$ cat src/rtl/sipo_shift_reg.sv
// Serial-in, parallel-out shift register with word-boundary tracking.
// A bit counter and a one-cycle word_valid pulse mark each completed WIDTH-bit word.
module sipo_shift_reg #(
  parameter int unsigned WIDTH     = 4,
  parameter bit          MSB_FIRST = 1'b1,
  localparam int unsigned CW       = ($clog2(WIDTH) > 1) ? $clog2(WIDTH) : 1
) (
  input  logic             clk,
  input  logic             rst,
  input  logic             serial_in,
  output logic [WIDTH-1:0] parallel_out,
  output logic [CW-1:0]    bit_count,
  output logic             word_valid
);

  logic [WIDTH-1:0] shift_nxt;
  logic             last_bit;

  // New bit enters at bit 0 (MSB first) or at bit WIDTH-1 (LSB first)
  always_comb begin
    shift_nxt = parallel_out;
    if (MSB_FIRST) begin
      shift_nxt = {parallel_out[WIDTH-2:0], serial_in};
    end else begin
      shift_nxt = {serial_in, parallel_out[WIDTH-1:1]};
    end
  end

  assign last_bit = (bit_count == CW'(WIDTH - 1));

  always_ff @(posedge clk or posedge rst) begin
    if (rst) begin
      parallel_out <= '0;
      bit_count    <= '0;
      word_valid   <= 1'b0;
    end else begin
      parallel_out <= shift_nxt;
      if (last_bit) begin
        bit_count  <= '0;
        word_valid <= 1'b1;
      end else begin
        bit_count  <= bit_count + CW'(1);
        word_valid <= 1'b0;
      end
    end
  end

endmodule

$ cat config.mk
export PLATFORM = ihp-sg13g2
export DESIGN_NAME = sipo_shift_reg
export DESIGN_NICKNAME = d
export VERILOG_FILES = /design/src/rtl/sipo_shift_reg.sv
export SDC_FILE = /design/constraint.sdc
export NUM_CORES = 1
export LEC_CHECK = 0
export BUFFER_PORTS_ARGS = -buffer_cell sg13g2_buf_1
export CORE_AREA = 18 18 81 84
export DETAILED_ROUTE_END_ITERATION = 10
export DIE_AREA = 0 0 99 102
export GPL_ROUTABILITY_DRIVEN = 0
export SYNTH_ARGS = -nofsm -noshare
export SYNTH_HDL_FRONTEND = slang
export SYNTH_SLANG_ARGS = --single-unit
$ cat constraint.sdc
create_clock -name clk -period 0.8 [get_ports clk]
set_input_delay 0.04 -clock clk [delete_from_list [all_inputs] [get_ports clk]]
set_output_delay 0.04 -clock clk [all_outputs]
set_load 0.005 [all_outputs]
# After elaboration in Yosys (flattened, before gate mapping)
# Index checks and enable logic that the tools add are counted.
dict set report word_totals {
  n_memories 0
  word_cells 7
  mem_bits_rw 0
  latchBits 0
  regBits 7
  inputBits 3
  output_inout_bits 7
  romBits 0
}
dict set report classes {
  bitwise_logic 0
  n_eq_ne 1
  shift 0
  order_cmp 0
  div_mod_pow 0
  n_reduce_logical 0
  n_mul 0
  n_mux 2
  addsub 1
}
# op count
set op_table {}
lappend op_table {{2-bit by 1-bit adder with 2-bit output (second input constant)} 1}
lappend op_table {{2-bit == test (second input constant)} 1}
lappend op_table {{2-bit 2-to-1 mux} 1}
lappend op_table {{1-bit 2-to-1 mux} 1}

# Depth between registers and ports, before layout
# Gate-level depths: netlist of run 1.
dict set report depth {
  word_depth 2
  mapped_depth 1
  mapped_depth_nobuf 1
}

# Worst setup path after synthesis of run 1
# No wires, ideal clock.
dict set report synth_path {
  path_type {register -> register}
  start {register bit_count[0]}
  end {register bit_count[1]}
  arrival_time_ns 0.293
  slack_ns 0.383
  synth_period_minus_slack_ns 0.417
  setup_time_ns 0.124
  stages_incl_launch_ff 2
  required_ns 0.676
  path_buffers 0
  cell_sequence {dfrbpq_1 -> xor2_1}
}
dict set report synth_via {
  elab_chain_len 2
  elab_cells_between_ends 3
  classes_between {1 x add/sub; 1 x eq/ne; 1 x mux}
}
# item line_no
set synth_rtl {}
lappend synth_rtl {{from (decl)} 12} ;# output logic [CW-1:0] bit_count,
lappend synth_rtl {{from (signal assigned)} 42} ;# bit_count <= bit_count + CW'(1);
lappend synth_rtl {{2-bit by 1-bit adder with 2-bit output / 2-bit == test (equally long branches)} {42, 29}}
lappend synth_rtl {{2-bit 2-to-1 mux (*)} 38} ;# if (last_bit) begin
# Every way passes the cells marked *; elsewhere a longest branch is shown, timed or not.

# Final worst setup path of run 1
dict set report layout_path {
  start {register bit_count[0]}
  end {output bit_count[0]}
}
# No word-level cell between the ends.

==> results.md, run 1 <==
- Worst hold start: parallel_out[1]
- FILL cells: 294
- Critical path, cell by cell: buf_1
- Yosys cell types: 4
- Area share of the largest cell type after synthesis: 90.9%
- Critical path class: reg2out
- Reg-to-Reg End: bit_count[1]
- Critical-path maximum fanout: 4
- Die area: roughly 0.010 mm^2
- Syn nets: 14
- Pin count of the biggest net entering global routing: 8
- FF-to-FF path depth: 1
- Final Max Tran Viols: 0
- Post-synth top area cell: dfrbpq_1
- Chip width: between 90 and 100 um
- RR Startpoint: bit_count[0]
- Slew HR: 92.6%
- Final setup vio count: 0
- TAP cells: 0
- CP delay by family, top: flip-flops
- Ys Warns: 1
- Fin. Hold Viols: 0
- Nets@finish: 29
- Root Buffer: buf_2
- PD cells: ~1300 mW/mm^2
- Total track usage: 1.08%
- Hold path endpoint: parallel_out[2]
- DRT antenna net count: 0
- Synth Instances: 11
- Sequential cell area: 343 um^2
- Max-fanout violation count: 0
- VDD IR max: around 2.4 mV
- LEAKAGE: between 200 and 250 nW
- Worst Path Required: roughly 0.76 ns
- Top cells by area, synth: dfrbpq_1 91%, xor2_1 3.8%, inv_1 2.9%
- Post-DP Area: ~440 um^2
- Share of layout cells above drive strength 1: 12.0%
- Ant diodes: 0
- Mapped cell area: ~380 um^2
- Levels on crit path: 1
- CP startpoint kind: flop
- Cell at the slowest stage of the critical path: dfrbpq_1
- Hold Path Cell Cnt: 0
- Avg Cell Area, Syn: ~34 um^2
- DRT iter0 DRCs: 7
- Number of CTS-inserted buffers: 3
- Vias in the first global route: about 140
- Hold Path Class: reg2reg
- Htree depth: 1
- Die height: 102 um
- Post-route clock period utilization: a little under two thirds
- CTS tree: done
- Initial antenna violation count: 0
- Reg clk slew, reported paths: ~0.05 ns
- Routed WL: 599 um
- Area growth syn-to-layout: 30.3%
- Worst Path Arrival: 0.47 ns
- Drt first pass iters: 2
- Area of the multi-input gates: ~24 um^2
- IO Count: 10
- Yosys reg bits: 7
- Worst-Skew Late Latency: about 0.15 ns
- Crit-path max cell delay: approximately 0.23 ns
- Port Buffers: 9
- Via count: around 120
- Post-route clock skew: roughly 0.0043 ns
- Grt total ovfl: 0
- Final period demand of the worst path: 0.508 ns
- Slew @ Worst Pin: ~0.19 ns
- Core Footprint: ~0.0040 mm^2
- DR WL/cell: 24.0 um
- Status: completed
- Crit path buf inv count: 1
- Setup TNS Final: 0 ns
- Vias per cell: between 4 and 5
- Final instance area: between 400 and 500 um^2
- Setup slack, reg-to-reg: roughly 0.33 ns
- CTS max path bufs: 2
- Residual DRC: 0
- Max Cap Violations: 0
- Worst setup EP type: primary output
- Global-route wire length before repair: roughly 940 um
- Initial Util: about a tenth
- Max Freq: 1970 MHz
- RSZ-0062 raised after global routing: no
- Sequential share of the synthesized area: 90.9%
- Clock Sinks: 7
- Cell Rows: 17
==> power breakdown <==
part	total (mW)	internal, mW	switching (mW)
registers	0.472	0.470	0.00225
logic	0.0151	0.00717	0.00790
clock network	0.157	0.0777	0.0788
==> cell families after synthesis <==
| logic type | synth area share (%) |
|---|---|
| and+or+nand+nor | 2.40 |
| DFF | 90.9 |
| xor gates and xnor gates | 3.85 |
| buffers and inverters | 2.88 |
==> Yosys cell counts, drive strengths merged <==
master / n
inv: 2
xor2: 1
and2: 1
dfrbpq: 7
==> registers in the layout, summed over array words and instances (netlist names) <==
name,count
bit_count,2
parallel_out,4
word_valid,1
==> stage by stage <==
step / setup WS, ns / hold slack (ns) / util, % / total power [mW] / instances
CTS: 0.287 / 0.209 / 12.3 / 0.645 / 25
detailed placement: 0.355 / 0.129 / 11.0 / 0.490 / 20
floorplan: 0.383 / 0.0722 / - / 0.481 / 11
global route: 0.237 / 0.219 / 12.3 / 0.667 / 25
global placement: 0.379 / 0.126 / 11.0 / 0.490 / 20
finish: 0.292 / 0.212 / 12.3 / 0.644 / 25
==> per-layer routing <==
layer	vias to the layer above	GRT usage, %	wire, um
Metal3	0	3.01	474
Metal1	65	-	-
Metal2	56	1.08	124
Metal4	0	0	0
Metal5	-	0	0
==> what timing repair did <==
item	in CTS	in global routing
setup buffers	0	0
hold buffers	1	0
setup endpoints to repair	0	0
gates resized for setup	0	0
hold endpoints to repair	1	0
==> layout make-up <==
cell class	count	area share (%)
Clock buffer	3	5.54
Clock inverter	1	1.11
Inverter	2	2.21
Multi-Input combinational cell	2	4.80
Sequential cell	7	69.7
Timing Repair Buffer	10	16.6
==> how the worst max path moves through the flow <==
stage,endpoint,from
6_report,bit_count[0],bit_count[0]
3_5_place_dp,bit_count[1],bit_count[0]
4_1_cts,bit_count[0],bit_count[0]
3_3_place_gp,bit_count[1],bit_count[0]
2_1_floorplan,bit_count[1],bit_count[0]
5_1_grt,bit_count[0],bit_count[0]
==> layout by cell type (no fill, tap or decap) <==
cell and count:
and2_1 1, buf_1 9, buf_2 3, dfrbpq_1 7, dlygate4sd3_1 1, inv_1 3
xor2_1 1
No activity file was read; power rests on OpenSTA's default activity.
==> run 2: changes to the inputs <==
ABC_AREA = 1   (was not set)
==> run 2 against run 1 <==
Against the previous run:
- die area did not move
- critical path type unchanged
- critical path depth unchanged
- sequential power is essentially flat
- worst setup slack got worse by 0.0021 ns
- maximum frequency decreased by 0.40%
- sequential share of layout area shrank 0.51 points
- flip-flop and latch count stayed put
- clock skew down 0.0033 ns
- utilization grew 0.091 points
- synthesized cell count increased by 9.1%
- hold slack got worse by 0.0062 ns
==> results.md, run 2 <==
- DRT iter0 DRCs: 8 (+1)
- Finished Layout Cells: 26 (+4.0%)
- Hold Path Class: reg2reg
- Biggest register: parallel_out
- Global-route wire length before repair: 986 um (+4.6%)
- Post-synth top area cell: dfrbpq_1
- Most frequent cells in the layout: 9 x buf_1, 7 x dfrbpq_1, 4 x inv_1
- Mapped cell area: 381 um^2 (+0.96%)
- Initial Util: 9.50% (+0.091 points)
- Post-cts hold buffer count: 1 (unchanged)
- Share of layout cells above drive strength 1: 11.5% (-0.46 points)
- Worst-Skew Late Latency: 0.15 ns (about the same)
- Crit path buf inv count: 1 (unchanged)
- Max Cap Violations: 0 (unchanged)
- Die height: 102 um (unchanged)
- Syn nets: 15 (+1)
- Nets@finish: 30 (+3.4%)
- Slew @ Worst Pin: 0.181 ns (-0.00507 ns)
- Routed WL: 635 um (+6.0%)
- Worst Path Required: 0.76 ns (about the same)
- Largest regs: parallel_out x4, bit_count x2, word_valid x1
- Avg Cell Area, Syn: 31.8 um^2 (-7.5%)
- Final Max Tran Viols: 0 (unchanged)
- PD cells: 1300 mW/mm^2 (-0.91%)
- Core Footprint: 0.00401 mm^2 (unchanged)
- Area share of the largest cell type after synthesis: 90.0% (-0.87 points)
- CTS-repair resized insts: 0 (unchanged)
- Area growth syn-to-layout: 30.0%
- Metal2 WL: 213 um (+72%)
- Ant diodes: 0 (unchanged)
- Initial antenna violation count: 0 (unchanged)
- Chip width: 99 um (unchanged)
- CP delay by family, top: flip-flops
- Ys Warns: 1 (unchanged)
- CP startpoint kind: flop
- Clock Sinks: 7 (unchanged)
- Top cells by instance count after synthesis: 7 x dfrbpq_1, 3 x inv_1, 1 x nand2_1, 1 x xor2_1
- Critical path class: reg2out
- Residual DRC: 0 (unchanged)
- TAP cells: 0 (unchanged)
- Cell at the slowest stage of the critical path: dfrbpq_1
- IO Count: 10 (unchanged)
- Drt first pass iters: 2 (unchanged)
- Vias in the first global route: 151 (+6.3%)
- Metal4 routed WL: 0 um (unchanged)
- Max FFs per register: 4 (unchanged)
- Worst setup EP type: primary output
- Htree depth: 1 (unchanged)
- Top FF cell, synth: dfrbpq_1
- Status: completed
- DR WL/cell: 24.4 um (+1.9%)
- Vias per cell: 4.73 (-2.3%)
- Worst Path Arrival: 0.47 ns (about the same)
- Final period demand of the worst path: 0.510 ns (+0.00206 ns)
- Max Freq: 1960 MHz (-0.40%)
- Root Buffer: buf_2
- Yosys cell types: 4 (unchanged)
- Reg clk slew, reported paths: 0.05 ns (about the same)
- RSZ-0062 raised after global routing: no
- Post-route clock skew: 0.000982 ns (-0.00329 ns)
- Fin. Hold Viols: 0 (unchanged)
- Crit-path max cell delay: 0.22 ns (about the same)
- Die area: 0.0101 mm^2 (unchanged)
- LEAKAGE: 220 nW (-1.1%)
- Grt total ovfl: 0 (unchanged)
- Max-fanout violation count: 0 (unchanged)
- CTS max path bufs: 2 (unchanged)
- Setup TNS Final: 0 ns (unchanged)
- Synth Instances: 12 (+1)
- Leading cell type by number of instances after synthesis: dfrbpq_1
- Sequential share of the synthesized area: 90.0% (-0.87 points)
- Dpl cells: 21 (+5.0%)
- Port Buffers: 9 (unchanged)
- Yosys reg bits: 7 (unchanged)
- Final setup vio count: 0 (unchanged)
- Critical-path maximum fanout: 4 (unchanged)
- VDD IR max: 5.16 mV (+120%)
- Metal3 wire length: 421 um (-11%)
- Cell Rows: 17 (unchanged)
- Number of CTS-inserted buffers: 3 (unchanged)
- CTS tree: done
- Critical path, cell by cell: buf_1
- Via count: 123 (+1.7%)
- Max Used Layer: Metal3
- Post-route clock period utilization: 63.8% (+0.26 points)
- Total track usage: 1.03% (-0.052 points)
- DRT antenna net count: 0 (unchanged)
- Pin count of the biggest net entering global routing: 8 (unchanged)
- Slew HR: 92.8% (+0.20 points)
- Most common cell after layout, fill and taps aside: buf_1
- Post-CTS Repair Setup Buffers: 0 (unchanged)
- Top cells by area, synth: dfrbpq_1 90%, inv_1 4.3%, xor2_1 3.8%
## run 2: changes by cell type after synthesis, sizes merged
cell and delta:
and2 -1, inv +1, nand2 +1
## run 2: final timing paths
check / slack, ns / startpoint / depth (start not counted) / end
max in group asynchronous: 0.54 / rst / 2 / parallel_out[3]
min in group asynchronous: 0.23 / rst / 2 / parallel_out[0]
worst min-delay path: 0.21 / parallel_out[0] / 0 / parallel_out[1]
worst max-delay path: 0.29 / bit_count[0] / 1 / bit_count[0]
worst min register to register: 0.21 / parallel_out[0] / 0 / parallel_out[1]
worst max register to register: 0.35 / bit_count[0] / 1 / bit_count[1]
## run 2: cells by family after synthesis
logic type | Yosys count | synth area share [%]
flip-flops | 7 | 90.0
XOR/XNOR | 1 | 3.81
buffers and inverters | 3 | 4.29
AND/OR/NAND/NOR | 1 | 1.90
## run 2: metal layers
metal / vias up / GRT usage, %
Metal1: 68 / -
Metal2: 55 / 1.46
Metal4: 0 / 0
Metal5: - / 0
Metal3: 0 / 2.53
## run 2: through the flow
stage	power, mW	hold slack [ns]	area [um^2]	worst slack [ns]	util [%]
6_report	0.643	0.206	495	0.290	12.4
5_1_grt	0.663	0.218	495	0.243	12.4
4_1_cts	0.649	0.207	495	0.268	12.4
3_5_place_dp	0.491	0.132	446	0.360	11.1
3_3_place_gp	0.490	0.126	446	0.389	11.1
2_1_floorplan	0.481	0.0722	381	0.382	-
## run 2: area by class of cell
type,instances,area (um^2)
multi-input cells,2,21.8
fillers,303,3510
clock inverters,1,5.44
inverters,3,16.3
repair buffers,10,81.6
clock buffers,3,27.2
flip-flops and latches,7,343
## run 2: power breakdown
| part | internal [mW] | switching [mW] |
|---|---|---|
| sequential | 0.470 | 0.00171 |
| combinational | 0.00718 | 0.00786 |
| clock | 0.0777 | 0.0782 |
